$ cat config.mk
export PLATFORM = ihp-sg13g2
export DESIGN_NAME = demux1to4_buf
export DESIGN_NICKNAME = d
export VERILOG_FILES = /design/src/rtl/demux1to4_buf.sv
export SDC_FILE = /design/constraint.sdc
export NUM_CORES = 1
export LEC_CHECK = 0
export BUFFER_PORTS_ARGS = -buffer_cell sg13g2_buf_1
export CORE_MARGIN = 24
export CORE_UTILIZATION = 61
export CTS_CLUSTER_SIZE = 8
export DETAILED_ROUTE_END_ITERATION = 16
export PLACE_DENSITY = 0.87
export SYNTH_ARGS = -nofsm -noshare
export SYNTH_HDL_FRONTEND = slang
export SYNTH_SLANG_ARGS = --single-unit
$ cat constraint.sdc
create_clock -name clk -period 1.4 [get_ports clk]
set_input_delay 0.14 -clock clk [delete_from_list [all_inputs] [get_ports clk]]
set_output_delay 0.14 -clock clk [all_outputs]
set_load 0.03 [all_outputs]
$ cat src/rtl/demux1to4_buf.sv
// Registered 1:4 demultiplexer: routes w into one of four per-channel FIFOs with valid/ready handshakes.
// Optional build macro DEMUX_ROUND_ROBIN_EN replaces s with an internal round-robin channel pointer.
module demux1to4_buf #(
  parameter int WIDTH = 3,
  parameter int DEPTH = 2
) (
  input  logic             clk,
  input  logic             rst_n,
  input  logic [WIDTH-1:0] w,
  input  logic [1:0]       s,
  input  logic             in_valid,
  output logic             in_ready,
  output logic [WIDTH-1:0] f0,
  output logic [WIDTH-1:0] f1,
  output logic [WIDTH-1:0] f2,
  output logic [WIDTH-1:0] f3,
  output logic             v0,
  output logic             v1,
  output logic             v2,
  output logic             v3,
  input  logic             r0,
  input  logic             r1,
  input  logic             r2,
  input  logic             r3
);

  localparam int AW = (DEPTH > 1) ? $clog2(DEPTH) : 1;
  localparam int CW = AW + 1;
  localparam logic [CW-1:0] FULL_CNT = CW'(DEPTH);

  // Handshake: input moves when in_valid && in_ready at a rising edge; channel n
  // pops when vn && rn at a rising edge. in_ready never looks at r0..r3.
  logic [1:0]            sel;
  logic                  accept;
  logic [3:0]            r_vec;
  logic [3:0]            push;
  logic [3:0]            pop;
  logic [3:0]            full_vec;
  logic [3:0]            empty_vec;
  logic [3:0][WIDTH-1:0] head;

  assign r_vec = {r3, r2, r1, r0};

`ifdef DEMUX_ROUND_ROBIN_EN
  logic [1:0] rr;
  logic       unused_s;

  assign unused_s = ^s;

  always_ff @(posedge clk or negedge rst_n) begin
    if (!rst_n) begin
      rr <= 2'd0;
    end else if (accept) begin
      rr <= rr + 2'd1;
    end
  end

  assign sel = rr;
`else
  assign sel = s;
`endif

  assign in_ready = !full_vec[sel];
  assign accept   = in_valid && in_ready;

  for (genvar i = 0; i < 4; i++) begin : g_ch
    logic [WIDTH-1:0] mem [DEPTH];
    logic [AW-1:0]    wr_ptr;
    logic [AW-1:0]    rd_ptr;
    logic [CW-1:0]    count;

    assign full_vec[i]  = (count == FULL_CNT);
    assign empty_vec[i] = (count == '0);
    assign push[i]      = accept && (sel == 2'(i));
    assign pop[i]       = r_vec[i] && !empty_vec[i];

    always_ff @(posedge clk or negedge rst_n) begin
      if (!rst_n) begin
        wr_ptr <= '0;
        rd_ptr <= '0;
        count  <= '0;
      end else begin
        if (push[i]) wr_ptr <= wr_ptr + 1'b1;
        if (pop[i])  rd_ptr <= rd_ptr + 1'b1;
        case ({push[i], pop[i]})
          2'b10:   count <= count + 1'b1;
          2'b01:   count <= count - 1'b1;
          default: count <= count;
        endcase
      end
    end

    // Storage needs no reset: the head is masked to 0 whenever the channel is empty.
    always_ff @(posedge clk) begin
      if (push[i]) mem[wr_ptr] <= w;
    end

    assign head[i] = empty_vec[i] ? '0 : mem[rd_ptr];
  end

  assign f0 = head[0];
  assign f1 = head[1];
  assign f2 = head[2];
  assign f3 = head[3];
  assign v0 = !empty_vec[0];
  assign v1 = !empty_vec[1];
  assign v2 = !empty_vec[2];
  assign v3 = !empty_vec[3];

endmodule

==> summary by stage, run 1 <==
Yosys
The yosys synthesis warning count is 1. Counting flops and latches in the post-synthesis netlist gives 40. The mean instance size in the synthesized netlist is ~19 um2. The top cell type by area accounts for 54.96% of the synthesized area.

The number of distinct library cells after synthesis is 25. The post-synthesis sequential area ratio is 54.96%. The number of standard cells after synthesis is 186.

By area the synthesized netlist is led by sg13g2_dfrbpq_1, sg13g2_mux2_1, sg13g2_a21oi_1, sg13g2_nand2_1, sg13g2_nand2b_1. The synthesized design spends more area on one cell type than any other, namely sg13g2_dfrbpq_1. After synthesis the cells add up to around 3600 um2.

GRT
The first-pass GRT wire length is between 9 and 10 mm. Entering global routing, the biggest net connects 9 pins. The via count of the first global-routing pass is between 1500 and 2000. The initial antenna violation count is 0.

The total grt overflow is 0. The total routing resource utilization after global routing is under 10%.

Worst hold path
Along the worst hold path, the cell count comes to 2. For hold timing, the worst endpoint is g_ch[0].count[1]$_DFFE_PN0P_. The worst hold path belongs to the class input pin to flop. In this run the most critical hold path is launched from r0.

STA
The final critical path takes up between 80 and 90% of the cycle. Setup repair after global routing left no endpoint under its margin. Headroom to the max-slew limit came out at between 80% and 90%. For the pin with the worst max-slew slack, the measured transition is between 0.2 and 0.3 ns. The post-route setup TNS is 0 ns. The clock period minus final worst setup slack is 1.235 ns.

Clock skew on the completed layout was measured at 0.005054 ns. The max-slew violation count was 0. The final-report hold violation count is 0.

The number of max-fanout violations in the final report came to 0. The achievable frequency is 809.8 MHz. Setup violations remaining at the end of the flow were counted as 0.

Setup path
The end of the worst register-to-register path is g_ch[0].mem[1][0]$_DFFE_PP_. The internal reg-to-reg setup slack is ~0.45 ns. The worst setup path is launched from a flop. The number of cells on the worst reg-to-reg path is 4. The worst path arrival time is ~1.1 ns. The number of buffers and inverters on the critical path is 2. The worst setup path is captured at a primary output.

The worst stage delay on the critical path is approximately 0.25 ns. The data required time of the worst path is between 1 and 1.5 ns. The startpoint of the lowest-slack register-to-register path is g_ch[0].count[1]$_DFFE_PN0P_. The critical path's top delay family is simple AND/OR/NAND/NOR gates.

The setup path with the least slack is of type flop to primary output. Walking the worst path, the cells encountered are nor2b_1 > mux4_1 > inv_1 > buf_1. Among all stages on the critical path, the largest delay is contributed by sg13g2_nor2b_1.

Of all nets on the critical path, the largest fanout is 5.

Place
The HPWL reported at the end of detailed placement is 4.478 mm. The total placed instance area is ~4000 um2. The number of buffers inserted by port buffering is 28.

Routability-driven placement finished with a final weighted congestion of 0.5091.

Cells and area
For this run, the post-layout net count is roughly 260. Relative to the synthesized area, the layout overhead comes to 14.45%. The count of fill cells added during filler insertion is roughly 250. The number of diodes added for antenna fixing is 0. In the layout the commonest cells are sg13g2_dfrbpq_1, sg13g2_buf_1, sg13g2_mux2_1, sg13g2_tiehi, sg13g2_nand2_1. The library cell used most frequently in the layout, excluding fill and tap cells, is sg13g2_dfrbpq_1. The share of layout cells above drive strength 1 is under 10%. The cell area after layout is approximately 4100 um2.

Floorplan
The area of the core is about 5500 um2. Pin placement for this block handled 29 I/O pins. The floorplan step set the die width to about 120 um. The floorplan has 19 rows. The die covers 15490 um2. The starting density of the core is around two thirds. For this floorplan the total number of well-tap instances is 0.

The vertical die dimension is 124.5 um.

Clock tree
Hold repair after CTS inserted 0 buffers. The clock tree from TritonCTS is done. The number of clock buffers added by TritonCTS is 9.

Counting every sink on the clock net gives 40. The buffer depth of the longest clock path is 2. The buffer count from post-CTS setup fixing is 0.

The number of H-tree levels is 3. Post-CTS repair changed the size of 0 cells. The clock latency on the worst-skew pair is between 0.2 and 0.25 ns.

Clock tree synthesis selected as its root buffer the cell sg13g2_buf_4. The clock transition at the registers of the reported paths is 0.04 ns.

Routing
The violation count after the first detailed-routing iteration is 141. The number of remaining DRC errors is 0. After detailed routing, the Metal4 layer carries between 70 and 80 um of wire. The remaining antenna violation count is 0.

The first detailed-routing pass took 4 iterations. The detailed-route wire length is around 5.7 mm. The Metal3 wire length is 2.509 mm. The post-detailed-route wirelength per cell is between 20 and 25 um. The detailed-route vias per instance is approximately 5.6. For this block, wires on Metal2 add up to between 3 and 4 mm.

The number of vias after detailed routing is between 1000 and 1500.

Pwr
Across the VDD grid, the largest voltage drop is slightly below 6 mV. Power spread over the standard cell area amounts to 893.0 nW/um2. Summed over all cells, the static leakage comes to 109.1 nW.

Job
The total of max-cap violations is 0.

Outcome
The flow ran to the end, and the final reports show no timing, DRC or antenna violations.
worst max path at each step:
stage	startpoint	end	depth (start not counted)
finish	g_ch[1].count[1]$_DFFE_PN0P_	in_ready	4
global route	g_ch[1].count[1]$_DFFE_PN0P_	in_ready	4
CTS	g_ch[1].count[1]$_DFFE_PN0P_	in_ready	4
detailed placement	s[1]	g_ch[1].mem[1][0]$_DFFE_PP_	5
global placement	s[1]	g_ch[1].mem[1][2]$_DFFE_PP_	5
floorplan	s[1]	g_ch[1].mem[1][0]$_DFFE_PP_	4
cell usage after synthesis:
library cell,n
sg13g2_xor2_1,5
sg13g2_o21ai_1,9
sg13g2_nor3_1,2
sg13g2_mux2_1,25
sg13g2_dfrbpq_1,40
sg13g2_nor3_2,3
sg13g2_nor2b_1,5
sg13g2_nand2_1,18
sg13g2_a21o_1,3
sg13g2_and2_1,6
sg13g2_nor2_2,2
sg13g2_tiehi,1
sg13g2_xnor2_1,3
sg13g2_mux2_2,1
sg13g2_nand4_1,1
sg13g2_a22oi_1,1
sg13g2_nand2_2,1
sg13g2_nor2_1,11
sg13g2_nand3_1,3
sg13g2_and2_2,1
sg13g2_nand2b_1,14
sg13g2_inv_1,9
sg13g2_a21oi_1,17
sg13g2_nand3b_1,4
sg13g2_mux4_1,1
state kept, by name (all words and copies together) (netlist names):
name         count
g_ch.wr_ptr      4
g_ch.count       8
g_ch.rd_ptr      4
g_ch.mem        24
metal layers:
| metal | global-route usage [%] | part of all wire [%] |
|---|---|---|
| Metal2 | 13.37 | 55 |
| Metal3 | 8.820 | 44 |
| Metal4 | 0 | 1.3 |
| Metal5 | 0 | 0 |
power breakdown:
group	internal (W)	switching, W	total, W
clock network	0.000235	0.000238	0.000474
logic	0.000395	0.000350	0.000745
registers	0.00220	0.000229	0.00243
total	0.00283	0.000818	0.00364
logic make-up (layout without fill, tap and decap cells):
logic type	after synthesis	in the layout	synth area share [%]
xor gates and xnor gates	8	8	3.257
and+or+nand+nor	71	71	17.86
AOI/OAI and AO/OA	30	30	7.989
other	1	24	0.2036
DFF	40	40	54.96
muxes	27	27	14.35
buffers and inverters	9	48	1.374
layout make-up:
type	instances	area [um2]	share of cell area, %
Clock buffer	9	130.6	3.201
Inverter	9	48.99	1.201
Timing Repair Buffer	30	217.7	5.336
Multi-Input combinational cell	136	1549	37.97
Tie cell	24	174.2	4.269
Sequential cell	40	1960	48.02
stage by stage:
| step | worst slack, ns | util (%) | hold slack, ns | power (W) | std cells |
|---|---|---|---|---|---|
| 2_1_floorplan | 0.5537 | - | 0.2212 | 0.002963 | 209 |
| 3_5_place_dp | 0.2996 | 72.06 | 0.2754 | 0.003194 | 239 |
| 5_1_grt | 0.07514 | 74.45 | 0.1118 | 0.003830 | 248 |
| 3_3_place_gp | 0.3450 | 72.06 | 0.2732 | 0.003155 | 239 |
| 4_1_cts | 0.1564 | 74.45 | 0.1143 | 0.003670 | 248 |
| 6_report | 0.1652 | 74.45 | 0.1193 | 0.003644 | 248 |
Power figures use the tool's default switching activity.
==> inputs of run 2 (changes only) <==
Settings changed: CELL_PAD_IN_SITES_DETAIL_PLACEMENT set to 1, CELL_PAD_IN_SITES_GLOBAL_PLACEMENT set to 1, CORE_UTILIZATION 61 to 50.
==> run 2 against run 1 <==
  * Maximum frequency shrank 2.2%
  * Sequential share of layout area is the same
  * Via count grew 2.5%
  * Clock power grew 1%
  * Sequential power is essentially flat
  * Combinational power grew 0.7%
  * Routed wire length grew 14%
  * Final cell count is the same
  * Hold slack lost 0.0088 ns
  * Setup slack lost 0.027 ns
==> summary by stage, run 2 (synthesis results as in run 1) <==
Outcome
The flow ran to the end, and the final reports show no timing, DRC or antenna violations.

Job
Across the run, the number of max-cap violations was 0.

Setup path
By startpoint and endpoint, the worst setup path is classified as flop to primary output. Tracing the worst setup path back leads to its startpoint at g_ch[1].count[1]$_DFFE_PN0P_. The startpoint of the lowest-slack register-to-register path is g_ch[0].count[0]$_DFFE_PN0P_. Data on the critical path arrives at its endpoint at ~1.1 ns. The kind of start point of the critical path is a flop.

The highest net fanout along the worst path is 5. The data required time of the worst path is around 1.3 ns. The type of destination of the critical path is a primary output.

GRT
The pin count of the biggest net entering global routing is 9. The via count of the first global-routing pass is approximately 1500. The first global-routing pass estimated 10.16 mm of wire. The initial antenna violation count is 0. The total overflow left after global routing is 0. In the global route stage, overall resource usage came out at about 5.3%.

Cells and area
In the final layout, the registers with the most flip-flops are g_ch.mem (24), g_ch.count (8). The top cell types in the final layout, fill and taps aside, are sg13g2_dfrbpq_1, sg13g2_buf_1, sg13g2_mux2_1, sg13g2_tiehi, sg13g2_nand2_1. Of the cells placed in the final design, the portion with a size suffix greater than 1 is 6.855%.

The number of diodes added for antenna fixing is 0. The register with the most flip-flops in the layout has 24 of them. The register name with the most flops is g_ch.mem. After routing the design area is 4081 um2. At the end of the flow the core is filled with cells to roughly three fifths. In the final design database the tool counted approximately 260 nets. The area overhead of the layout relative to synthesis is 14.45%. The most common cell after layout, fill and taps aside is sg13g2_dfrbpq_1.

The count of fill cells added during filler insertion is about 430.

Routing
In the final routing, the length of wire on Metal2 measures 3.685 mm. The remaining antenna violation count is 0. The detailed-route wire length is between 6 and 7 mm.

Summed over all nets, wire length on Metal3 after detailed routing comes to between 2 and 3 mm. The number of remaining DRC errors is 0. Summed over all nets, wire length on Metal4 after detailed routing comes to between 20 and 30 um.

The number of search-and-repair iterations in the first detailed-routing pass is 4. The violation count after the first detailed-routing iteration is 46. Dividing the detail-routed wire length by the instance count gives 26.19 um. Dividing the detail-routed via count by the number of cells gives roughly 5.7. The number of vias after detailed routing is 1418.

Floorplan
The number of tapcells is 0. The number of top-level design ports is 29. Measured along the y axis, the die boundary spans around 130 um.

The standard-cell row count is 21. The area of the core is roughly 6700 um2. The floorplan step set the die width to 132.4 um. The starting density of the core is 53.47%. The floorplan die area is between 15000 and 20000 um2.

Clock tree
The clock passes through at most 2 buffers. The buffer count from post-CTS setup fixing is 0. The number of H-tree levels is 3.

The clock tree from TritonCTS is done. Clock-pin slew was measured on the worst setup and hold paths at 0.04 ns. The count of clock tree sinks is 40. The number of gates resized after CTS was 0.

The CTS buffer count is 9. The count of hold buffers inserted by post-cts repair is 0. The root buffer selected by CTS is sg13g2_buf_4. For the worst-skew pair, the clock arrives at the later sink with an insertion delay of between 0.2 and 0.25 ns.

STA
The number of max-fanout violations in the final report is 0. The max-slew violation count was 0. The slew at the pin closest to its max-slew limit is 0.2939 ns. The achievable frequency is about 790 MHz.

Headroom to the max-slew limit came out at 88.28%. The clock period minus final worst setup slack is about 1.3 ns. The worst clock skew is approximately 0.0061 ns. The smallest setup slack after layout is 0.1377 ns. In the final timing run, aggregate negative setup slack is 0 ns.

The total of endpoints with negative setup slack in the final report is 0. Setup repair after global routing left no endpoint under its margin. The final-report hold violation count was 0. The final clock period utilization by the worst path is around nine tenths.

Worst hold path
The origin of the worst min-delay path is r0. The path class of the tightest hold or removal check is input pin to flop.

Pwr
The clock network power share is about an eighth. For this design the ratio of total power to cell area is 897.7 nW/um2. The internal power is about 0.0028 W. The maximum VDD drop is 4.538 mV.

The leakage power figure is roughly 160 nW. The share of total power consumed by net switching is a little under a quarter. Of the total power, combinational logic draws about a fifth. The overall power after layout is ~0.0037 W. The part of the total power dissipated in sequential elements is roughly two thirds. The switching power is around 0.00084 W.

Place
The placed instances occupy a cell area of 3950 um2. The HPWL reported at the end of detailed placement is just over 5 mm. Buffers placed on the I/O ports in this run total 28. The minimum setup slack after placement is around 0.27 ns. The placer's final routability congestion estimate is 0.4862.
run 2: cell counts in the layout (fill, tap and decap cells not counted):
Identical to the previous run, type by type.
run 2: area by class of cell:
cell class	instances	area, um2	share of cell area [%]
inverter	9	48.99	1.201
sequential	40	1960	48.02
tie	24	174.2	4.269
multi-input combinational	136	1549	37.97
clock buffer	9	130.6	3.201
timing repair buffer	30	217.7	5.336
run 2: worst paths after layout:
check,to,slack [ns],depth (start not counted)
setup / recovery,in_ready,0.14,4
hold / removal,g_ch[0].count[1]$_DFFE_PN0P_,0.11,2
setup reg to reg,g_ch[0].mem[1][2]$_DFFE_PP_,0.40,4
hold reg to reg,g_ch[0].wr_ptr$_DFFE_PN0P_,0.30,1
max in group asynchronous,g_ch[1].rd_ptr$_DFFE_PN0P_,0.89,2
min in group asynchronous,g_ch[2].count[0]$_DFFE_PN0P_,0.20,1
run 2: critical path, stage by stage (launching register included):
cell and delay [ns]:
sg13g2_dfrbpq_1 0.22, sg13g2_nor2b_1 0.26, sg13g2_mux4_1 0.25, sg13g2_inv_1 0.04
sg13g2_buf_1 0.14
run 2: power by group through the flow:
stage	clock network, W	logic [W]	registers, W
detailed placement	0	0.000758	0.00246
global route	0.000538	0.000832	0.00248
global placement	0	0.000730	0.00244
finish	0.000481	0.000750	0.00243
CTS	0.000492	0.000762	0.00244
floorplan	0	0.000592	0.00237
run 2: metrics by stage:
stage | std cells | hold WS [ns]
after detailed placement | 239 | 0.2823
after global placement | 239 | 0.2744
after CTS | 248 | 0.09900
after global routing | 248 | 0.1166
after floorplan | 209 | 0.2212
final | 248 | 0.1105
run 2: metal layers:
layer | global-route usage [%] | vias up | share of wire [%]
Metal5 | 0 | - | 0
Metal4 | 0 | 0 | 0.43
Metal3 | 7.974 | 4 | 43
Metal2 | 13.95 | 642 | 57
Metal1 | - | 772 | -
